`config.mk`:
```
export PLATFORM = asap7
export DESIGN_NAME = pid_pwm_out_flat
export DESIGN_NICKNAME = d
export VERILOG_FILES = /design/src/rtl/pid_pwm_out_if.sv /design/src/rtl/pid_pwm_out.sv /design/src/flat_wrapper.sv
export SDC_FILE = /design/constraint.sdc
export NUM_CORES = 1
export LEC_CHECK = 0
export ABC_AREA = 1
export CAP_MARGIN = 40
export CORE_MARGIN = 1
export CORE_UTILIZATION = 60
export CORNER = TC
export DETAILED_ROUTE_END_ITERATION = 10
export DONT_BUFFER_PORTS = 1
export HOLD_SLACK_MARGIN = 6.0
export PLACE_DENSITY = 0.83
export SLEW_MARGIN = 20
export SYNTH_ARGS = -nofsm -noshare
export SYNTH_HDL_FRONTEND = slang
export SYNTH_SLANG_ARGS = --single-unit
```
`constraint.sdc`:
```
# times in ps, capacitances in fF
create_clock -name clk -period 1050 [get_ports clk]
set_input_delay 52.5 -clock clk [delete_from_list [all_inputs] [get_ports clk]]
set_output_delay 52.5 -clock clk [all_outputs]
set_load 0.5 [all_outputs]
```
`src/rtl/pid_pwm_out_if.sv`:
```
// pid_pwm_out_if: command/iterate handshake between the PID controller and its PWM output stage.
//   cmd       : signed Q-format command from PID `out`
//   cmd_valid : one-cycle qualifier from PID `out_valid`
//   tick      : one-cycle period-start pulse back to PID `iterate_enable`
//   modport master = PID side, modport slave = PWM output stage
interface pid_pwm_out_if #(parameter int D_WIDTH = 16);
    logic signed [D_WIDTH-1:0] cmd;
    logic                      cmd_valid;
    logic                      tick;
    modport master (output cmd, output cmd_valid, input tick);
    modport slave  (input cmd, input cmd_valid, output tick);
endinterface

```
`src/rtl/pid_pwm_out.sv`:
```
// pid_pwm_out: clamps, slew-limits and maps a PID command to a complementary dead-timed PWM pair.
//   clk, rstb (async, active-low)
//   enable, period     : run control; period < 2 or enable low holds the block idle
//   slew_max           : max applied-command change per period (0 = unlimited)
//   pid (slave)        : cmd / cmd_valid in, tick out (one pulse per PWM period)
//   pwm_hi, pwm_lo     : complementary drives with DEAD_CYCLES dead time
//   duty, sat_flag     : duty in effect, last accepted cmd was clamped
//   Build option: define PID_PWM_SLEW_EN to enable slew limiting; otherwise slew_max is ignored.
module pid_pwm_out #(
    parameter int D_WIDTH     = 16,
    parameter int SPAN_LOG2   = 13,
    parameter int CNT_WIDTH   = 10,
    parameter int DEAD_CYCLES = 4
) (
    input  logic                 clk,
    input  logic                 rstb,
    input  logic                 enable,
    input  logic [CNT_WIDTH-1:0] period,
    input  logic [D_WIDTH-1:0]   slew_max,
    pid_pwm_out_if.slave         pid,
    output logic                 pwm_hi,
    output logic                 pwm_lo,
    output logic [CNT_WIDTH-1:0] duty,
    output logic                 sat_flag
);
    localparam int PW = SPAN_LOG2 + 1 + CNT_WIDTH;
    localparam int DW = $clog2(DEAD_CYCLES + 1);
    localparam logic signed [D_WIDTH-1:0] POS = D_WIDTH'(2 ** (SPAN_LOG2 - 1));
    localparam logic signed [D_WIDTH-1:0] NEG = -POS;
    localparam logic [SPAN_LOG2:0] HALF_U = (SPAN_LOG2 + 1)'(2 ** (SPAN_LOG2 - 1));
    localparam logic [DW-1:0] DEAD = DW'(DEAD_CYCLES);

    typedef enum logic {IDLE, RUN} state_t;
    state_t state_q, state_d;
    logic [CNT_WIDTH-1:0] cnt_q, cnt_d, duty_q, duty_d, duty_new;
    logic signed [D_WIDTH-1:0] target_q, target_d, applied_q, applied_d, applied_new, clamped, t;
    logic [SPAN_LOG2:0] off;
    logic [DW-1:0] dcnt_q, dcnt_d;
    logic sat_q, sat_d, tick_q, tick_d, hi_q, hi_d, lo_q, lo_d, raw_q, raw_d;
    logic raw, run_ok, load, over, under;
`ifdef PID_PWM_SLEW_EN
    logic signed [D_WIDTH:0] base, diff, slew;
`else
    logic unused_slew;
    assign unused_slew = ^slew_max;
`endif

    always_comb begin
        run_ok = enable && (period >= CNT_WIDTH'(2));
        // a load is every entry into cnt=0: leaving IDLE, or wrapping (also when period shrank below cnt)
        load = run_ok && (state_q == IDLE || cnt_q >= period - CNT_WIDTH'(1));
        state_d = run_ok ? RUN : IDLE;
        cnt_d = (!run_ok || load) ? '0 : cnt_q + 1'b1;
        over = pid.cmd > POS;
        under = pid.cmd < NEG;
        clamped = over ? POS : under ? NEG : pid.cmd;
        t = pid.cmd_valid ? clamped : target_q;
`ifdef PID_PWM_SLEW_EN
        base = (D_WIDTH + 1)'(applied_q);
        diff = (D_WIDTH + 1)'(t) - base;
        slew = $signed({1'b0, slew_max});
        applied_new = (slew_max == '0) ? t :
                      (diff > slew)    ? D_WIDTH'(base + slew) :
                      (diff < -slew)   ? D_WIDTH'(base - slew) : t;
`else
        applied_new = t;
`endif
        // offset into 0..2^SPAN_LOG2, then scale by period and drop the SPAN_LOG2 fraction bits
        off = (SPAN_LOG2 + 1)'(applied_new) + HALF_U;
        duty_new = CNT_WIDTH'((PW'(off) * PW'(period)) >> SPAN_LOG2);
        applied_d = load ? applied_new : applied_q;
        duty_d = load ? duty_new : duty_q;
        tick_d = load;
        target_d = pid.cmd_valid ? clamped : target_q;
        sat_d = pid.cmd_valid ? (over || under) : sat_q;
        raw = cnt_q < duty_q;
        raw_d = (state_q == RUN) && raw;
        dcnt_d = (state_q != RUN || raw != raw_q) ? '0 : (dcnt_q == DEAD) ? dcnt_q : dcnt_q + 1'b1;
        hi_d = (state_q == RUN) && raw && (dcnt_d == DEAD);
        lo_d = (state_q == RUN) && !raw && (dcnt_d == DEAD);
    end

    always_ff @(posedge clk or negedge rstb) begin
        if (!rstb) begin
            state_q   <= IDLE;
            cnt_q     <= '0;
            duty_q    <= '0;
            target_q  <= '0;
            applied_q <= '0;
            dcnt_q    <= '0;
            sat_q     <= 1'b0;
            tick_q    <= 1'b0;
            hi_q      <= 1'b0;
            lo_q      <= 1'b0;
            raw_q     <= 1'b0;
        end else begin
            state_q   <= state_d;
            cnt_q     <= cnt_d;
            duty_q    <= duty_d;
            target_q  <= target_d;
            applied_q <= applied_d;
            dcnt_q    <= dcnt_d;
            sat_q     <= sat_d;
            tick_q    <= tick_d;
            hi_q      <= hi_d;
            lo_q      <= lo_d;
            raw_q     <= raw_d;
        end
    end

    assign pid.tick = tick_q;
    assign pwm_hi   = hi_q;
    assign pwm_lo   = lo_q;
    assign duty     = duty_q;
    assign sat_flag = sat_q;
endmodule
```
`src/flat_wrapper.sv`:
```
// flat-port wrapper written by rule: the top's interface ports become plain ports
module pid_pwm_out_flat 
#(
    parameter int D_WIDTH     = 16,
    parameter int SPAN_LOG2   = 13,
    parameter int CNT_WIDTH   = 10,
    parameter int DEAD_CYCLES = 4
)
  (clk, rstb, enable, period, slew_max, pwm_hi, pwm_lo, duty, sat_flag, pid_cmd, pid_cmd_valid, pid_tick);
  pid_pwm_out_if #(.D_WIDTH(D_WIDTH)) pid_i ();
  input  logic clk;
  input  logic rstb;
  input  logic enable;
  input  logic [CNT_WIDTH-1:0] period;
  input  logic [D_WIDTH-1:0] slew_max;
  output logic pwm_hi;
  output logic pwm_lo;
  output logic [CNT_WIDTH-1:0] duty;
  output logic sat_flag;
  input wire logic [$bits(pid_i.cmd)-1:0] pid_cmd;
  input wire logic [$bits(pid_i.cmd_valid)-1:0] pid_cmd_valid;
  output wire logic [$bits(pid_i.tick)-1:0] pid_tick;
  assign pid_i.cmd = pid_cmd;
  assign pid_i.cmd_valid = pid_cmd_valid;
  assign pid_tick = pid_i.tick;
  pid_pwm_out #(.D_WIDTH(D_WIDTH), .SPAN_LOG2(SPAN_LOG2), .CNT_WIDTH(CNT_WIDTH), .DEAD_CYCLES(DEAD_CYCLES)) u_core (.clk(clk), .rstb(rstb), .enable(enable), .period(period), .slew_max(slew_max), .pid(pid_i), .pwm_hi(pwm_hi), .pwm_lo(pwm_lo), .duty(duty), .sat_flag(sat_flag));
endmodule
```
`asap7_excerpts/config.mk`:
```
# From asap7/config.mk (excerpt)
# The design's config.mk overrides what is set with ?=.
export DONT_USE_CELLS          = *x1p*_ASAP7* *xp*_ASAP7*
export DONT_USE_CELLS          += SDF* ICG*
export IO_PLACER_H             ?= M4
export IO_PLACER_V             ?= M5
export MIN_ROUTING_LAYER       ?= M2
export MIN_CLK_ROUTING_LAYER   ?= M4
export MAX_ROUTING_LAYER       ?= M7
```
`asap7_excerpts/tech.lef`:
```
# From asap7/lef/asap7_tech_1x_201209.lef (excerpt)
LAYER M1
  TYPE ROUTING ;
  DIRECTION VERTICAL ;
  PITCH 0.036 ;
  WIDTH 0.018 ;
END M1
LAYER M2
  TYPE ROUTING ;
  DIRECTION HORIZONTAL ;
  WIDTH 0.018 ;
  PITCH 0.045 0.036 ;
END M2
LAYER M3
  TYPE ROUTING ;
  DIRECTION VERTICAL ;
  PITCH 0.036 ;
  WIDTH 0.018 ;
END M3
LAYER M4
  TYPE ROUTING ;
  DIRECTION HORIZONTAL ;
  PITCH 0.048 ;
  WIDTH 0.024 ;
END M4
LAYER M5
  TYPE ROUTING ;
  DIRECTION VERTICAL ;
  PITCH 0.048 ;
  WIDTH 0.024 ;
END M5
LAYER M6
  TYPE ROUTING ;
  DIRECTION HORIZONTAL ;
  PITCH 0.064 ;
  WIDTH 0.032 ;
END M6
LAYER M7
  TYPE ROUTING ;
  DIRECTION VERTICAL ;
  PITCH 0.064 ;
  WIDTH 0.032 ;
  TYPE ROUTING ;
  DIRECTION VERTICAL ;
END M7
# From asap7/lef/asap7sc7p5t_28_R_1x_220121a.lef (excerpt)
SITE asap7sc7p5t
  CLASS CORE ;
  SIZE 0.054 BY 0.270 ;
END asap7sc7p5t
```
`asap7_excerpts/setRC.tcl`:
```
# From asap7/setRC.tcl (excerpt)
# kohm/um and fF/um, for estimates until the routed wires are extracted.
set_layer_rc -layer M2 -resistance 4.62311E-02 -capacitance 1.84542E-01
set_layer_rc -layer M3 -resistance 3.63251E-02 -capacitance 1.53955E-01
set_layer_rc -layer M4 -resistance 2.03083E-02 -capacitance 1.89434E-01
set_layer_rc -layer M5 -resistance 1.93005E-02 -capacitance 1.71593E-01
set_layer_rc -layer M6 -resistance 1.18619E-02 -capacitance 1.76146E-01
set_layer_rc -layer M7 -resistance 1.25311E-02 -capacitance 1.47030E-01
set_wire_rc -signal -resistance 3.23151E-02 -capacitance 1.73323E-01
set_wire_rc -clock -resistance 5.13971E-02 -capacitance 1.44549E-01
```
`asap7_excerpts/cells.lib`:
```
/* Parts of the Liberty data used for synthesis and timing (excerpt, values as in the source). It
   holds, for a selection of cell families, the type with the most total area after synthesis of the
   first run. It also covers part of the worst setup path after synthesis of the first run. Some of
   that path's arcs have their delay table, with only the index points near the path's slews and
   loads. Units and nominal conditions, the same in each file, are given once. Other cells,
   attributes and tables are omitted. */
/* asap7/lib/NLDM/asap7sc7p5t_AO_RVT_TT_nldm_211120.lib.gz */
library (asap7sc7p5t_AO_RVT_TT_nldm_211120) {
  delay_model : table_lookup;
  capacitive_load_unit (1,ff);
  leakage_power_unit : "1pW";
  time_unit : "1ps";
  voltage_unit : "1V";
  nom_temperature : 25;
  nom_voltage : 0.7;
  operating_conditions (PVT_0P7V_25C) {
    process : 1;
    temperature : 25;
    voltage : 0.7;
  }
  lu_table_template (delay_template_7x7_x1) {
    variable_1 : input_net_transition;
    variable_2 : total_output_net_capacitance;
  }
  cell (AOI21x1_ASAP7_75t_R) {
    area : 0.11664;
    pin (Y) {
      direction : output;
      function : "(!A1 * !B) + (!A2 * !B)";
      timing () {
        related_pin : "A2";
        timing_sense : negative_unate;
        timing_type : combinational;
        cell_rise (delay_template_7x7_x1) {
          index_1 ("5, 10, 20");
          index_2 ("0.36, 0.72, 1.44");
          values ( \
            "8.81627, 10.2534, 13.0825", \
            "10.205, 11.6247, 14.4887", \
            "12.4691, 14.1163, 17.1697" \
          );
        }
      }
    }
    pin (A1) {
      direction : input;
      capacitance : 1.11252;
      rise_capacitance : 1.09883;
      fall_capacitance : 1.11252;
    }
    pin (A2) {
      direction : input;
      capacitance : 0.963289;
      rise_capacitance : 0.963289;
      fall_capacitance : 0.962465;
    }
    pin (B) {
      direction : input;
      capacitance : 1.13437;
      rise_capacitance : 1.13437;
      fall_capacitance : 1.1324;
    }
  }
}
/* asap7/lib/NLDM/asap7sc7p5t_SEQ_RVT_TT_nldm_220123.lib */
library (asap7sc7p5t_SEQ_RVT_TT_nldm_220123) {
  cell (DFFASRHQNx1_ASAP7_75t_R) {
    area : 0.37908;
    leakage_power () {
      value : 288.555;
    }
    pin (QN) {
      direction : output;
      function : "IQN";
    }
    pin (CLK) {
      direction : input;
      capacitance : 0.462899;
      rise_capacitance : 0.462899;
      fall_capacitance : 0.461096;
    }
    pin (D) {
      direction : input;
      capacitance : 0.561679;
      rise_capacitance : 0.561679;
      fall_capacitance : 0.558755;
    }
    pin (RESETN) {
      direction : input;
      capacitance : 0.73979;
      rise_capacitance : 0.73979;
      fall_capacitance : 0.737324;
    }
    pin (SETN) {
      direction : input;
      capacitance : 1.07945;
      rise_capacitance : 1.07724;
      fall_capacitance : 1.07945;
    }
    ff (IQN,IQNN) {
      clear : "!SETN";
      clocked_on : "CLK";
      next_state : "!D";
      preset : "!RESETN";
    }
  }
}
/* asap7/lib/NLDM/asap7sc7p5t_SIMPLE_RVT_TT_nldm_211120.lib.gz */
library (asap7sc7p5t_SIMPLE_RVT_TT_nldm_211120) {
  lu_table_template (delay_template_7x7_x1) {
    variable_1 : input_net_transition;
    variable_2 : total_output_net_capacitance;
  }
  cell (AND3x1_ASAP7_75t_R) {
    area : 0.08748;
    pin (Y) {
      direction : output;
      function : "(A * B * C)";
      timing () {
        related_pin : "A";
        timing_sense : positive_unate;
        timing_type : combinational;
        cell_fall (delay_template_7x7_x1) {
          index_1 ("20, 40");
          index_2 ("0.72, 1.44");
          values ( \
            "18.9512, 21.6271", \
            "23.537, 26.3348" \
          );
        }
      }
    }
    pin (A) {
      direction : input;
      capacitance : 0.589755;
      rise_capacitance : 0.589102;
      fall_capacitance : 0.589755;
    }
    pin (B) {
      direction : input;
      capacitance : 0.553015;
      rise_capacitance : 0.553015;
      fall_capacitance : 0.541101;
    }
    pin (C) {
      direction : input;
      capacitance : 0.55229;
      rise_capacitance : 0.55229;
      fall_capacitance : 0.539277;
    }
  }
  cell (FAx1_ASAP7_75t_R) {
    area : 0.20412;
    leakage_power () {
      value : 212.189;
    }
    pin (CON) {
      direction : output;
      function : "(!A * !B) + (!A * !CI) + (!B * !CI)";
    }
    pin (SN) {
      direction : output;
      function : "(A * B * !CI) + (A * !B * CI) + (!A * B * CI) + (!A * !B * !CI)";
      timing () {
        related_pin : "CI";
        timing_sense : non_unate;
        timing_type : combinational;
        cell_fall (delay_template_7x7_x1) {
          index_1 ("10, 20");
          index_2 ("0.72, 1.44, 2.88, 5.76");
          values ( \
            "38.0219, 51.8179, 79.0035, 132.937", \
            "40.9192, 54.6979, 82.2491, 136.04" \
          );
        }
      }
    }
    pin (A) {
      direction : input;
      capacitance : 1.82696;
      rise_capacitance : 1.82329;
      fall_capacitance : 1.82696;
    }
    pin (B) {
      direction : input;
      capacitance : 1.99671;
      rise_capacitance : 1.99586;
      fall_capacitance : 1.99671;
    }
    pin (CI) {
      direction : input;
      capacitance : 1.49446;
      rise_capacitance : 1.4923;
      fall_capacitance : 1.49446;
    }
  }
  cell (NAND2x1_ASAP7_75t_R) {
    area : 0.08748;
    pin (Y) {
      direction : output;
      function : "(!A) + (!B)";
      timing () {
        related_pin : "B";
        timing_sense : negative_unate;
        timing_type : combinational;
        cell_fall (delay_template_7x7_x1) {
          index_1 ("20, 40");
          index_2 ("0.72, 1.44, 2.88");
          values ( \
            "10.2158, 13.1088, 17.7457", \
            "12.9037, 16.8992, 23.1671" \
          );
        }
      }
    }
    pin (A) {
      direction : input;
      capacitance : 0.990183;
      rise_capacitance : 0.990183;
      fall_capacitance : 0.953971;
    }
    pin (B) {
      direction : input;
      capacitance : 0.990331;
      rise_capacitance : 0.988843;
      fall_capacitance : 0.990331;
    }
  }
  cell (NOR2x1_ASAP7_75t_R) {
    area : 0.08748;
    leakage_power () {
      value : 82.0628;
    }
    pin (Y) {
      direction : output;
      function : "(!A * !B)";
    }
    pin (A) {
      direction : input;
      capacitance : 1.00136;
      rise_capacitance : 0.963743;
      fall_capacitance : 1.00136;
    }
    pin (B) {
      direction : input;
      capacitance : 1.01718;
      rise_capacitance : 1.01718;
      fall_capacitance : 1.01471;
    }
  }
  cell (OR3x1_ASAP7_75t_R) {
    area : 0.08748;
    pin (Y) {
      direction : output;
      function : "(A) + (B) + (C)";
      timing () {
        related_pin : "A";
        timing_sense : positive_unate;
        timing_type : combinational;
        cell_rise (delay_template_7x7_x1) {
          index_1 ("10, 20");
          index_2 ("1.44, 2.88");
          values ( \
            "18.0349, 23.8598", \
            "20.9173, 26.7486" \
          );
        }
      }
    }
    pin (A) {
      direction : input;
      capacitance : 0.591509;
      rise_capacitance : 0.591509;
      fall_capacitance : 0.589412;
    }
    pin (B) {
      direction : input;
      capacitance : 0.553062;
      rise_capacitance : 0.541743;
      fall_capacitance : 0.553062;
    }
    pin (C) {
      direction : input;
      capacitance : 0.553348;
      rise_capacitance : 0.540973;
      fall_capacitance : 0.553348;
    }
  }
}
```
* Yosys cells after proc, flatten, opt, wreduce, memory -nomap -nowiden
Cells that the tools add are included.
Storage, ports and cells: flip-flop bits (word level) 43
Cells by class: $add $sub $neg 4, $mul 1, order comparisons 5, equality and inequality tests 3, multiplexer cells 7, bitwise logic cells 1, reduce and logical (&&, ||, !) cells 12
Operators with widths (count):
- 2-to-1 mux 14 bit | 3
- multiplier 14 x 10 -> 23 bit | 1
- greater-than comparator 16 x 14 -> 1 bit, second input constant | 1
- less-than comparator 16 x 13 -> 1 bit, second input constant | 1
- adder 14 x 13 -> 14 bit, second input constant | 1
- adder 10 x 1 -> 10 bit, second input constant | 1
- >= comparator 10 bit | 1
- >= comparator 10 x 2 -> 1 bit, second input constant | 1
- less-than comparator 10 bit | 1
- 2-to-1 mux 10 bit | 1
- subtractor 10 x 1 -> 10 bit, second input constant | 1
- == test 3 bit, second input constant | 2
- logical AND 1 bit | 6
- 2-to-1 mux 3 bit | 2
- logical OR 1 bit | 4
- adder 3 x 1 -> 3 bit, second input constant | 1
- zero test 1 bit | 2
- 2-to-1 mux 1 bit | 1
- != test 1 bit | 1
- NOT 1 bit | 1

* Longest topological paths before layout
Gate-level depths: netlist of the first run.
depth after elaboration 6, mapped depth 30

* Worst setup path after synthesis of the first run
No wires, ideal clock.
path kind input to register, start point input port pid_cmd[14], end point register u_core.duty_q[7] (netlist: u_core.duty[7]), library setup time 23.4 ps, arrival time 785.8 ps, required time 1026.6 ps, slack 240.8 ps, stages 28, path buffers 2, path through NOR2x2 -> AO21x2 -> INVx1 -> OAI21x1 -> AND3x1 -> BUFx4f -> NAND2x1 -> OA21x2 -> BUFx2 -> INVx1 -> NAND2x1 -> FAx1 -> FAx1 -> INVx1 -> FAx1 -> INVx1 -> FAx1 -> INVx1 -> FAx1 -> XOR2x2 -> AO21x1 -> AO21x1 -> AND3x1 -> OR3x1 -> INVx1 -> NAND3x1 -> NAND2x1 -> AOI21x1
Between the ends: longest elaborated chain between the ends 6, elaborated cells between the ends (all ways) 7, those cells by class add/sub (1); mul (1); order compare (2); mux (3)
Ends and longest elaborated chain:
- from (decl) | RTL line flat_wrapper.sv:20 | input wire logic [$bits(pid_i.cmd)-1:0] pid_cmd;
- less-than comparator 16 x 13 -> 1 bit | RTL line pid_pwm_out.sv:55 | under = pid.cmd < NEG;
- 2-to-1 mux 14 bit | RTL line pid_pwm_out.sv:56 | clamped = over ? POS : under ? NEG : pid.cmd;
- 2-to-1 mux 14 bit * | RTL line pid_pwm_out.sv:56
- 2-to-1 mux 14 bit * | RTL line pid_pwm_out.sv:57 | t = pid.cmd_valid ? clamped : target_q;
- named net u_core.applied_new[10] | RTL line pid_pwm_out.sv:36 | logic signed [D_WIDTH-1:0] target_q, target_d, applied_q, applied_d, applied_new, clamped, t;
- adder 14 x 13 -> 14 bit * | RTL line pid_pwm_out.sv:69 | off = (SPAN_LOG2 + 1)'(applied_new) + HALF_U;
- multiplier 14 x 10 -> 23 bit * | RTL line pid_pwm_out.sv:70 | duty_new = CNT_WIDTH'((PW'(off) * PW'(period)) >> SPAN_LOG2);
- to (signal assigned) | RTL line pid_pwm_out.sv:99 | duty_q <= duty_d;
- to (decl) | RTL line pid_pwm_out.sv:35 | logic [CNT_WIDTH-1:0] cnt_q, cnt_d, duty_q, duty_d, duty_new;
The timed path passes the listed nets; every way through them passes the cells marked *. A chain may end at the register's enable or synchronous reset.

* Worst setup path in the final report of the first run
start point register u_core.target_q[12], end point register u_core.duty_q[7] (netlist: u_core.duty[7])
Between the ends: longest elaborated chain between the ends 3
Ends and longest elaborated chain:
- from (decl) | RTL line pid_pwm_out.sv:36
- from (signal assigned) | RTL line pid_pwm_out.sv:100 | target_q <= target_d;
- 2-to-1 mux 14 bit | RTL line pid_pwm_out.sv:57
- adder 14 x 13 -> 14 bit | RTL line pid_pwm_out.sv:69
- multiplier 14 x 10 -> 23 bit | RTL line pid_pwm_out.sv:70
No other way between the ends.

* Use of the excerpt's cells after synthesis of the first run
Cells by type:
- FAx1 | count 88, total area 17.963 sq um
- DFFASRHQNx1 | count 43, total area 16.300 sq um
- NOR2x1 | count 153, total area 13.384 sq um
- NAND2x1 | count 89, total area 7.786 sq um
- AOI21x1 | count 32, total area 3.732 sq um
- AND3x1 | count 23, total area 2.012 sq um
- OR3x1 | count 5, total area 0.437 sq um
- types not in the excerpt (35) | count 522, total area 43.653 sq um
- all cells | count 955, total area 105.268 sq um

* Cell delays on the worst setup path before layout of the first run
No wires, ideal clock.
Launch: path kind input to register, input arrival 52.5 ps
Arc by arc:
- NOR2x2 | timing arc A to Y, transitions rise to fall, input transition 0.0 ps, fanout 3, load capacitance 2.69 fF, cell delay 9.3 ps, output arrival 61.8 ps
- AO21x2 | timing arc A1 to Y, transitions fall to fall, input transition 13.9 ps, fanout 2, load capacitance 1.75 fF, cell delay 27.7 ps, output arrival 89.5 ps
- INVx1 | timing arc A to Y, transitions fall to rise, input transition 12.5 ps, fanout 1, load capacitance 1.25 fF, cell delay 11.7 ps, output arrival 101.2 ps
- OAI21x1 | timing arc B to Y, transitions rise to fall, input transition 14.6 ps, fanout 4, load capacitance 3.77 fF, cell delay 20.1 ps, output arrival 121.3 ps
- AND3x1 | timing arc A to Y, transitions fall to fall, input transition 28.9 ps, fanout 1, load capacitance 1.00 fF, cell delay 22.1 ps, output arrival 143.4 ps
- BUFx4f | timing arc A to Y, transitions fall to fall, input transition 10.5 ps, fanout 9, load capacitance 8.91 fF, cell delay 25.3 ps, output arrival 168.7 ps
- NAND2x1 | timing arc B to Y, transitions fall to rise, input transition 19.5 ps, fanout 1, load capacitance 0.57 fF, cell delay 12.4 ps, output arrival 181.2 ps
- OA21x2 | timing arc B to Y, transitions rise to rise, input transition 12.3 ps, fanout 1, load capacitance 0.53 fF, cell delay 21.2 ps, output arrival 202.4 ps
- BUFx2 | timing arc A to Y, transitions rise to rise, input transition 8.9 ps, fanout 9, load capacitance 8.76 fF, cell delay 34.0 ps, output arrival 236.3 ps
- INVx1 | timing arc A to Y, transitions rise to fall, input transition 41.8 ps, fanout 3, load capacitance 2.54 fF, cell delay 23.3 ps, output arrival 259.7 ps
- NAND2x1 | timing arc B to Y, transitions fall to rise, input transition 26.2 ps, fanout 1, load capacitance 1.82 fF, cell delay 20.3 ps, output arrival 279.9 ps
- FAx1 | timing arc A to SN, transitions rise to fall, input transition 27.1 ps, fanout 1, load capacitance 1.49 fF, cell delay 58.7 ps, output arrival 338.6 ps
- [6 not listed]
- FAx1 | timing arc CON to SN, transitions rise to fall, input transition 51.7 ps, fanout 1, load capacitance 0.62 fF, cell delay 19.2 ps, output arrival 510.1 ps
- INVx1 | timing arc A to Y, transitions fall to rise, input transition 25.5 ps, fanout 1, load capacitance 1.49 fF, cell delay 17.0 ps, output arrival 527.1 ps
- FAx1 | timing arc CI to SN, transitions rise to fall, input transition 19.7 ps, fanout 2, load capacitance 1.98 fF, cell delay 64.9 ps, output arrival 592.0 ps
- XOR2x2 | timing arc B to Y, transitions fall to rise, input transition 47.4 ps, fanout 4, load capacitance 2.49 fF, cell delay 48.0 ps, output arrival 640.0 ps
- AO21x1 | timing arc A1 to Y, transitions rise to rise, input transition 18.1 ps, fanout 2, load capacitance 1.12 fF, cell delay 21.5 ps, output arrival 661.4 ps
- AO21x1 | timing arc A1 to Y, transitions rise to rise, input transition 14.8 ps, fanout 3, load capacitance 2.28 fF, cell delay 25.7 ps, output arrival 687.2 ps
- AND3x1 | timing arc C to Y, transitions rise to rise, input transition 24.1 ps, fanout 1, load capacitance 0.59 fF, cell delay 26.0 ps, output arrival 713.2 ps
- OR3x1 | timing arc A to Y, transitions rise to rise, input transition 11.9 ps, fanout 2, load capacitance 1.73 fF, cell delay 19.8 ps, output arrival 732.9 ps
- INVx1 | timing arc A to Y, transitions rise to fall, input transition 18.5 ps, fanout 1, load capacitance 1.15 fF, cell delay 11.6 ps, output arrival 744.5 ps
- NAND3x1 | timing arc C to Y, transitions fall to rise, input transition 12.4 ps, fanout 1, load capacitance 0.99 fF, cell delay 18.0 ps, output arrival 762.6 ps
- NAND2x1 | timing arc B to Y, transitions rise to fall, input transition 21.8 ps, fanout 1, load capacitance 0.96 fF, cell delay 11.5 ps, output arrival 774.0 ps
- AOI21x1 | timing arc A2 to Y, transitions fall to rise, input transition 13.1 ps, fanout 1, load capacitance 0.56 fF, cell delay 11.7 ps, output arrival 785.8 ps
At the end point: arrival time 785.8 ps, required time 1026.6 ps, slack 240.8 ps

==> key figures, run 1 <==
Clock network
  – Clock slew at reported path FFs: 28 ps
  – CTS tree: built
  – Post-CTS sizing: 0
  – CTS Buf Count: 5
  – Clock Latency Late Sink: 62 ps
  – Clock Path Buffers: 2
  – Clock Tree Root: BUFx4
  – Clock Sinks: 43
  – CTS H-Tree Depth: 2

Routing
  – M3 routed WL: 1.012 mm
  – Drt pass-1 iters: 4
  – Drt wl/cell: 1.701 um
  – Number of remaining DRC errors: 0
  – DR vias: 7036
  – Wire length on M4: 232 um
  – Drt initial violations: 125
  – Post-Route WL: 1.832 mm
  – DR vias/cell: 6.533
  – DRT antenna net count: 0
  – WL M2: 545 um

Synth
  – Post-synthesis sequential area ratio: 15.48%
  – Mapped Area: 105.3 um^2
  – Post-Syn Area per Cell: 0.1102 um^2
  – Synthesized flop and latch total: 43
  – Synth Warn #: 1
  – Xor-xnor portion of the synthesized cell area: 9.169%
  – Synth unique cells: 42
  – Compound-gate portion of the synthesized area: 14.86%
  – Largest area contributor in the netlist: FAx1
  – Asr flop ratio synth: 100.0%
  – Top post-synthesis cells by area: FAx1, DFFASRHQNx1, NOR2x1
  – Largest family of logic cells by synthesized area: simple AND/OR/NAND/NOR gates
  – Synth top area share: 17.06%
  – Most common cell in the synthesized netlist: INVx1
  – Post-synthesis cell count: 955
  – Simple-gate share of the synthesized area: 30.65%
  – Adder-cell share of the synthesized area: 17.31%
  – Top cells by count, synth: INVx1, NOR2x1, NAND2x1, FAx1, AND2x2
  – Synth Flop Type: DFFASRHQNx1

Critical path
  – CP endpoint: u_core.duty[7]
  – Worst R2R Path Depth: 22
  – CP Launch Point: u_core.target_q[12]
  – Reg-to-Reg Start: u_core.target_q[12]
  – Crit-path max FO: 12
  – R2R Setup Slk: 235 ps
  – Critical path class: flop to flop
  – CP Capture Type: flop
  – Arrival @ worst endpoint: 856 ps
  – Terminus of the critical flop-to-flop path: u_core.duty[7]
  – Critical path launch point type: flop
  – Critical path data required time: 1091 ps

Cells and area
  – Final nets: 1114
  – Cell area after layout: 108.4 um^2
  – Area of the multi-input gates: 75.79 um^2
  – N_diodes: 0
  – Final-layout fill cell count: 929
  – Layout area overhead: 2.950%
  – Register area: 16.30 um^2
  – Share of cells above drive strength 1: 18.45%

Timing
  – Fin worst setup slack: 234.9 ps
  – Final Hold Viols: 0
  – Least-Margin Pin Slew: 196.4 ps
  – Tmin final: 815.1 ps
  – Slew margin rel.: 38.61%
  – Fin crit share: 77.62%
  – Setup TNS: 0 ps
  – FMAX: 1227 MHz
  – WHS: 10.91 ps
  – Max-slew violations: 0
  – RSZ-0062 raised after global routing: no
  – Setup Skew: 4.777 ps
  – Endpoints failing setup: 0

Run
  – # Max-Cap Violations: 0

Die
  – Die Span Y: 15.25 um
  – Placement row count: 48
  – Initial Utilization: 61.65%
  – Core ar.: 170.8 um^2
  – # IOs: 60
  – Total die area: 232.4 um^2
  – Chip width: 15.25 um

Power and ir drop
  – VDD IR max: 1000 uV
  – Overall Power: 301.7 uW
  – PwrDens: 2784 nW/um^2
  – Leak: 78.13 nW

Run status
  – Status: completed

Placement
  – HPWL after DPL: 1.567 mm
  – Placed Area: 107.2 um^2
  – Dpl ws: 164.9 ps
  – PortBufs: 0
  – GP Congestion: 0.5877

GRT
  – Vias in the first global route: 6805
  – Largest net degree at the start of global routing: 44
  – First-pass GRT wire length: 3.113 mm
  – Overflow left after global routing: 0
  – Gr usage total: 10.29%

Hold path
  – Hold Path Class: input pin to flop
worst max-delay path, stage by stage, from the launching register on:
cell and delay, ps:
DFFASRHQNx1 63, NAND2x1 17, OA21x2 23, AO21x1 65, INVx1 43, NAND2x1 28
FAx1 73, FAx1 55, INVx1 22, FAx1 40, INVx1 17, FAx1 52
INVx1 18, FAx1 68, XOR2x2 53, AO21x1 23, AO21x1 28, AND3x1 27
OR3x1 21, INVx1 12, NAND3x1 19, NAND2x1 13, AOI21x1 13
logic make-up after synthesis:
logic type / Yosys count
xor+xnor: 60
simple gates: 353
other cells: 1
compound gates: 143
buf+inv: 265
flops: 43
fa+ha+maj: 90
per-layer routing:
metal,vias to the layer above,share of wire (%),global-route usage (%)
M2,3921,30,22.16
M5,0,2.3,1.895
M3,422,55,23.40
M4,40,13,2.044
M1,2653,-,-
M7,-,0,0
M6,0,0,0
stage by stage:
stage / util, % / std cells
2_1_floorplan: - / 997
3_3_place_gp: 62.78 / 1064
3_5_place_dp: 62.78 / 1064
4_1_cts: 63.46 / 1077
5_1_grt: 63.46 / 1077
6_report: 63.46 / 1077
sequential cells by signal, indices dropped and copies added (netlist names), 3 cells and up:
signal	count
u_core.cnt_q	10
u_core.dcnt_q	3
u_core.duty	10
u_core.target_q	14
layout make-up:
cell class | instances | share of cell area (%)
clock buffers | 5 | 0.4709
clock inverters | 3 | 0.2691
well taps | 96 | 2.583
tie cells | 43 | 1.736
flip-flops and latches | 43 | 15.04
inverters | 236 | 9.633
repair buffers | 5 | 0.3363
multi-input cells | 646 | 69.93
report_power, final:
group	switching [mW]	leakage [nW]	internal, mW	total (mW)
Combinational	0.128	70.3	0.0962	0.224
Sequential	0.00422	6.87	0.0439	0.0481
Clock	0.0189	0.955	0.0103	0.0292
Total	0.151	78.1	0.150	0.302
worst min-delay path by stage:
stage | startpoint | cells after the start | end
after floorplan | rstb | 0 | u_core.cnt_q[0]
after global placement | rstb | 0 | u_core.dcnt_q[2]
after detailed placement | rstb | 0 | u_core.dcnt_q[0]
after CTS | enable | 2 | u_core.state_q
after global routing | enable | 2 | u_core.state_q
final | enable | 2 | u_core.state_q
cell usage in the layout, fill, tap and decap left out, types with 2 or more instances in the layout:
| cell type | n |
|---|---|
| AO221x1 | 3 |
| OAI21x1 | 30 |
| INVx2 | 8 |
| BUFx4 | 5 |
| MAJx2 | 2 |
| NAND3x1 | 5 |
| AND2x4 | 3 |
| NOR2x2 | 8 |
| INVx1 | 228 |
| AOI22x1 | 3 |
| OR2x2 | 2 |
| DFFASRHQNx1 | 43 |
| OR4x1 | 2 |
| OA21x2 | 18 |
| NOR3x1 | 3 |
| XNOR2x2 | 8 |
| AO32x1 | 4 |
| AND2x2 | 56 |
| OA22x2 | 3 |
| AND3x1 | 23 |
| INVx4 | 2 |
| BUFx2 | 5 |
| NAND2x1 | 89 |
| TIEHIx1 | 43 |
| NOR2x1 | 153 |
| AO22x1 | 2 |
| OR3x1 | 5 |
| OA211x2 | 7 |
| FAx1 | 88 |
| AOI21x1 | 32 |
| XOR2x2 | 50 |
| AO21x1 | 39 |
what timing repair did:
item,CTS,global route
hold endpoints to repair,47,0
hold buffers,5,0
setup buffers,0,0
Note: power is estimated with default switching activity, not from simulation.
==> run 2, diff against run 1 <==
Clock period 1050 ps to 750 ps, I/O delays scaled along.
==> run 2 against run 1 <==
Net effect:
- clock-buffer cell count up 1
- first-iteration DRC count increased by 72%
- clock power grew 55%
- design area increased by 12%
- critical path type is now input pin to flop
- utilization up 7.6 points
- register-to-register slack lost 210 ps
- sequential power rose by 40%
- setup slack worse by 220 ps
==> key figures, run 2 (same netlist as run 1, synthesis figures left out) <==
Die
  – Core ar.: 170.8 um^2 (unchanged)
  – Chip width: 15.25 um (unchanged)
  – Placement row count: 48 (unchanged)
  – Die Span Y: 15.25 um (unchanged)
  – # IOs: 60 (unchanged)
  – Total die area: 232.4 um^2 (unchanged)
  – Initial Utilization: 61.65% (unchanged)

Clock network
  – Clock Tree Root: BUFx4
  – Clock Path Buffers: 2 (unchanged)
  – CTS Buf Count: 5 (unchanged)
  – Clock slew at reported path FFs: 29 ps (about the same)
  – Clock Latency Late Sink: 61 ps (about the same)
  – CTS H-Tree Depth: 2 (unchanged)
  – Clock Sinks: 43 (unchanged)
  – CTS tree: built

Run status
  – Status: completed

Critical path
  – Critical path data required time: 789 ps (-302 ps)
  – Arrival @ worst endpoint: 776 ps (-80 ps)
  – Slowest cell on the critical path: FAx1
  – Crit-path max FO: 5 (-7)
  – CP Capture Type: flop
  – R2R Setup Slk: 28 ps (-207 ps)
  – Most used cell, CP: FAx1
  – Terminus of the critical flop-to-flop path: u_core.duty[9]
  – Critical path class: input pin to flop
  – Reg-to-Reg Start: u_core.target_q[12]
  – Critical path launch point type: input pin
  – CP max stage delay: 74 ps (about the same)
  – CP bufs+invs: 7 (+2)
  – CP Launch Point: pid_cmd[14]
  – Largest delay share family, worst path: adder cells
  – Worst R2R Path Depth: 21 (-4.5%)

Cells and area
  – Final nets: 1237 (+11%)
  – Commonest non-fill, non-tap cells in the layout: INVx1, NOR2x1, BUFx3, FAx1, NAND2x1
  – Share of cells above drive strength 1: 29.89% (+11 points)
  – Reg with most FFs: u_core.target_q
  – Commonest non-fill, non-tap cell in the layout: INVx1
  – N_diodes: 0 (unchanged)
  – Layout area overhead: 15.25%
  – Post-route insts no fill: 1200 (+11%)
  – Max reg flops: 14 (unchanged)

Power and ir drop
  – VDD IR max: 1922 uV (+92%)
  – PwrDens: 4180 nW/um^2 (+50%)
  – Overall Power: 507.1 uW (+68%)
  – Leak: 99.36 nW (+27%)

Routing
  – Drt initial violations: 215 (+72%)
  – DRT antenna net count: 0 (unchanged)
  – Drt pass-1 iters: 4 (unchanged)
  – Drt wl/cell: 1.817 um (+6.8%)
  – DR vias/cell: 6.472 (-0.94%)
  – Post-Route WL: 2.180 mm (+19%)
  – Number of remaining DRC errors: 0 (unchanged)
  – DR vias: 7766 (+10%)

Timing
  – Least-Margin Pin Slew: 204.3 ps (+7.860 ps)
  – Final Hold Viols: 0 (unchanged)
  – WHS: 4.223 ps (-6.686 ps)
  – Fin crit share: 98.28%
  – Setup Skew: 5.799 ps (+1.022 ps)
  – Endpoints failing setup: 0 (unchanged)
  – Max-slew violations: 0 (unchanged)
  – Slew margin rel.: 36.16% (-2.5 points)
  – Tmin final: 737.1 ps
  – Setup TNS: 0 ps (unchanged)
  – FMAX: 1357 MHz

GRT
  – Gr usage total: 11.38% (+1.1 points)
  – First-pass GRT wire length: 3.384 mm (+8.7%)
  – Vias in the first global route: 7242 (+6.4%)
  – Largest net degree at the start of global routing: 44 (unchanged)
  – Overflow left after global routing: 0 (unchanged)

Placement
  – GP Congestion: 0.5877 (unchanged)
  – Placed Cells: 1157 (+8.7%)
  – PortBufs: 0 (unchanged)
  – HPWL after DPL: 1.758 mm (+12%)

Hold path
  – Hold Path Class: input pin to asynchronous set/reset pin

Run
  – # Max-Cap Violations: 0 (unchanged)
[run 2: power by group]
group / leakage [nW] / internal [mW] / total, mW / switching, mW
clock: 1.11 / 0.0191 / 0.0453 / 0.0261
sequential: 6.87 / 0.0615 / 0.0673 / 0.00579
combinational: 91.4 / 0.194 / 0.395 / 0.201
[run 2: worst max path at each step]
stage / end / slack [ps] / depth (start not counted)
after global routing: u_core.duty[4] / -23 / 29
final: u_core.duty[4] / 13 / 27
after detailed placement: u_core.duty[4] / -51 / 28
after CTS: u_core.duty[4] / 10 / 28
after floorplan: u_core.duty[7] / -14 / 28
after global placement: u_core.duty[4] / -44 / 27
[run 2: through the flow]
stage          area [um^2]  setup WS, ps  utilization, %
6_report             121.3         12.90           71.05
3_3_place_gp         116.6        -44.19           68.28
3_5_place_dp         116.6        -50.60           68.28
2_1_floorplan        108.5        -14.02               -
4_1_cts              118.1         10.43           69.14
5_1_grt              121.3        -22.73           71.05
[run 2: repair_timing]
| item | in CTS | in global routing |
|---|---|---|
| hold endpoints to repair | 53 | 4 |
| endpoints found under the setup margin | 0 | 7 |
| hold buffers | 8 | 4 |
| gates resized for setup | 0 | 15 |
| setup buffers | 0 | 23 |
[run 2: metal layers]
layer / vias up / wire [um] / global-route usage, %
M6: 0 / 0 / 0
M4: 61 / 318 / 1.769
M5: 0 / 66 / 2.270
M7: - / 0 / 0
M3: 549 / 1172 / 25.29
M1: 2897 / - / -
M2: 4259 / 623 / 25.54
[run 2: layout make-up]
class / count / area [um^2]
well taps: 96 / 2.799
clock buffers: 6 / 0.7144
clock inverters: 2 / 0.1750
repair buffers: 128 / 11.85
inverters: 236 / 10.63
flip-flops and latches: 43 / 16.30
fillers: 855 / 49.44
multi-input cells: 646 / 76.97
tie cells: 43 / 1.881
==> run 3, diff against run 2 <==
Settings changed: ABC_AREA 1 to not set.
==> run 3 against run 2 <==
Net effect:
- the run now ends with setup timing unresolved
- clock skew is 0.87 ps lower
- utilization is 1.4 points lower
- non-clock buffer count is 2 lower
- largest cell class unchanged
- highest routed layer unchanged
- total power is 15% lower
- largest power group unchanged
- sequential cell count stayed put
- via count is 5.6% lower
- first-iteration DRC count is 22% lower
- design area is 6.4% lower
- cell count is 10% lower
- die area is 4.8% lower
==> key figures, run 3 <==
Run status
  – Status: finished, violations left
  – Failing checks: setup timing

Critical path
  – Arrival @ worst endpoint: 819 ps (+42 ps)
  – Critical path class: input pin to flop
  – CP Capture Type: flop
  – Most used cell, CP: FAx1
  – CP bufs+invs: 5 (-2)
  – Critical path launch point type: input pin
  – Critical path data required time: 791 ps (+2 ps)
  – Slowest cell on the critical path: FAx1
  – CP cell instances: OR4x1, OR5x1, OAI21x1, BUFx3, AO32x1, AND2x2, FAx1, INVx1, FAx1, INVx1, FAx1, INVx1, FAx1, INVx1, FAx1, OR2x2, MAJx2, OA211x2, OA211x2, OR4x2, NAND2x2, OA21x2, AO221x2
  – Crit-path max FO: 4 (-1)
  – CP max stage delay: 59 ps (-15 ps)
  – Largest delay share family, worst path: adder cells

Placement
  – HPWL after DPL: 1.562 mm (-11%)
  – GP Congestion: 0.5868 (-0.15%)
  – Dpl ws: -101.6 ps (-50.99 ps)
  – PortBufs: 0 (unchanged)

Synth
  – Top cells by count, synth: INVx1, AND2x2, FAx1, NAND2x1, DFFASRHQNx1
  – Mapped Area: 99.51 um^2 (-5.5%)
  – Adder-cell share of the synthesized area: 20.29% (+3.0 points)
  – Post-Syn Area per Cell: 0.1169 um^2 (+6.1%)
  – Largest area contributor in the netlist: FAx1
  – Synth Flop Type: DFFASRHQNx1
  – Simple-gate share of the synthesized area: 26.87% (-3.8 points)
  – Synthesized flop and latch total: 43 (unchanged)
  – Most common cell in the synthesized netlist: INVx1
  – Xor-xnor portion of the synthesized cell area: 9.875% (+0.71 points)
  – Synth unique cells: 46 (+9.5%)
  – Post-synthesis sequential area ratio: 16.38% (+0.90 points)
  – Compound-gate portion of the synthesized area: 15.12% (+0.26 points)
  – Largest family of logic cells by synthesized area: simple AND/OR/NAND/NOR gates
  – Synth top area share: 18.05% (+0.99 points)
  – Asr flop ratio synth: 100.0% (unchanged)
  – Post-synthesis cell count: 851 (-11%)
  – Top post-synthesis cells by area: FAx1, DFFASRHQNx1, AND2x2
  – Synth Warn #: 1 (unchanged)

Power and ir drop
  – Clk pwr share: 9.3% (+0.4 points)
  – Switching Share: 42.72% (-3.2 points)
  – Comb power frac: 75.4% (-2.4 points)
  – P_sw: 185.0 uW (-21%)
  – Internal power: 247.9 uW (-9.6%)
  – Leak: 99.24 nW (-0.12%)
  – Overall Power: 433.0 uW (-15%)
  – PwrDens: 3812 nW/um^2 (-8.8%)
  – Sequential share of power: 15.3% (+2.0 points)
  – VDD IR max: 1429 uV (-26%)

Cells and area
  – Final nets: 1118 (-9.6%)
  – N_diodes: 0 (unchanged)
  – Layout area overhead: 14.14%
  – Commonest non-fill, non-tap cell in the layout: INVx1
  – Reg with most FFs: u_core.target_q
  – Util after Layout: 69.64% (-1.4 points)
  – Commonest non-fill, non-tap cells in the layout: INVx1, AND2x2, BUFx3, FAx1, NAND2x1
  – Share of cells above drive strength 1: 44.16% (+14 points)
  – Max reg flops: 14 (unchanged)

Clock network
  – CTS tree: built
  – CTS Buf Count: 5 (unchanged)
  – Clock slew at reported path FFs: 28 ps (about the same)
  – Clock Latency Late Sink: 60 ps (about the same)
  – CTS H-Tree Depth: 2 (unchanged)
  – Clock Tree Root: BUFx4
  – Clock Sinks: 43 (unchanged)
  – Clock Path Buffers: 2 (unchanged)

Routing
  – DRT antenna net count: 0 (unchanged)
  – Post-Route WL: 1.955 mm (-10%)
  – Number of remaining DRC errors: 0 (unchanged)
  – Drt wl/cell: 1.812 um (-0.26%)
  – DR vias/cell: 6.796 (+5.0%)
  – Drt initial violations: 168 (-22%)
  – Drt pass-1 iters: 4 (unchanged)
  – DR vias: 7333 (-5.6%)
  – M3 routed WL: 1.035 mm (-12%)
  – WL M2: 596 um (-4.3%)
  – Wire length on M4: 259 um (-19%)

GRT
  – Overflow left after global routing: 0 (unchanged)
  – Gr usage total: 10.93% (-0.44 points)
  – First-pass GRT wire length: 3.237 mm (-4.3%)
  – Vias in the first global route: 7097 (-2.0%)
  – Largest net degree at the start of global routing: 44 (unchanged)

Run
  – # Max-Cap Violations: 0 (unchanged)

Timing
  – Tmin final: 777.6 ps (+40.46 ps)
  – Slew margin rel.: 39.03% (+2.9 points)
  – FMAX: 1286 MHz (-5.2%)
  – Fin worst setup slack: -27.56 ps (-40.46 ps)
  – Fin crit share: 103.7% (+5.4 points)
  – Endpoints failing setup: 9 (+9)
  – Least-Margin Pin Slew: 195.1 ps (-9.193 ps)
  – Setup TNS: -142.3 ps (-142.3 ps)
  – Max-slew violations: 0 (unchanged)
  – Final Hold Viols: 0 (unchanged)
  – Setup Skew: 4.929 ps (-0.8698 ps)
  – RSZ-0062 raised after global routing: yes

Die
  – Total die area: 221.4 um^2 (-4.8%)
  – Placement row count: 47 (-2.1%)
  – Initial Utilization: 61.01% (-0.63 points)
  – Chip width: 14.88 um (-2.4%)
  – Die Span Y: 14.88 um (-2.4%)
  – Core ar.: 163.1 um^2 (-4.5%)
  – # IOs: 60 (unchanged)

Hold path
  – Hold Path Class: input pin to flop
[run 3: cell count changes in the layout (fill, tap and decap cells not counted), sizes merged, moves of 18 or more]
cell   before  now
AND2       59  130
AOI21      32    8
OR2         2   29
NAND2      90   58
INV       238  180
NOR2      161   16
XOR2       51   17
XNOR2       9   44
AO21       40   22
OAI21      30   12
[run 3: cell families after synthesis]
kind of cell | count (synthesis)
and+or+nand+nor | 296
AOI/OAI and AO/OA | 124
DFF | 43
buffers and inverters | 221
adders and majority gates | 105
other | 1
xor gates and xnor gates | 61
[run 3: timing repair]
action                                 CTS  global route
gates resized for setup                  8             2
setup buffers                            7             5
endpoints found under the hold margin   48             0
setup endpoints to repair               10            10
pin swaps                               29            10
hold buffers                             8             0
gates cloned                             1             0
[run 3: area by class of cell]
class	instances	area [um^2]
Multi-Input combinational cell	587	72.56
Fill cell	777	49.51
Sequential cell	43	16.30
Timing Repair Buffer	126	11.26
Inverter	178	7.829
Tap cell	94	2.741
Tie cell	43	1.881
Clock buffer	5	0.5103
Clock inverter	3	0.4957
[run 3: power groups by stage]
| stage | Combinational, mW | Sequential [mW] | Clock, mW |
|---|---|---|---|
| floorplan | 0.247 | 0.0669 | 0 |
| global placement | 0.315 | 0.0675 | 0 |
| detailed placement | 0.318 | 0.0677 | 0 |
| CTS | 0.325 | 0.0662 | 0.0406 |
| global route | 0.342 | 0.0667 | 0.0428 |
| finish | 0.326 | 0.0663 | 0.0403 |
[run 3: stage by stage]
| step | hold slack, ps | instance area [um^2] | std cells |
|---|---|---|---|
| final | 9.601 | 113.6 | 1079 |
| after global routing | 7.496 | 113.6 | 1079 |
| after CTS | 8.707 | 113.0 | 1074 |
| after detailed placement | 17.99 | 110.4 | 1050 |
| after global placement | 18.15 | 110.4 | 1050 |
| after floorplan | 16.34 | 102.1 | 893 |
[run 3: final timing paths]
path | cells past startpoint | endpoint | startpoint | slack (ps)
worst max-delay path | 23 | u_core.duty[8] | pid_cmd[13] | -28
worst min-delay path | 2 | u_core.target_q[11] | pid_cmd[11] | 10
worst max register to register | 20 | u_core.duty[8] | u_core.target_q[2] | -6
worst min register to register | 1 | u_core.sat_flag | u_core.sat_flag | 60
max in group asynchronous | 1 | u_core.target_q[7] | rstb | 698
min in group asynchronous | 1 | u_core.duty[7] | rstb | 11
[run 3: per-layer routing]
| metal | global-route usage [%] | share of wire (%) |
|---|---|---|
| M3 | 23.53 | 53 |
| M6 | 0 | 0 |
| M2 | 24.25 | 30 |
| M7 | 0 | 0 |
| M4 | 2.080 | 13 |
| M5 | 2.990 | 3.3 |
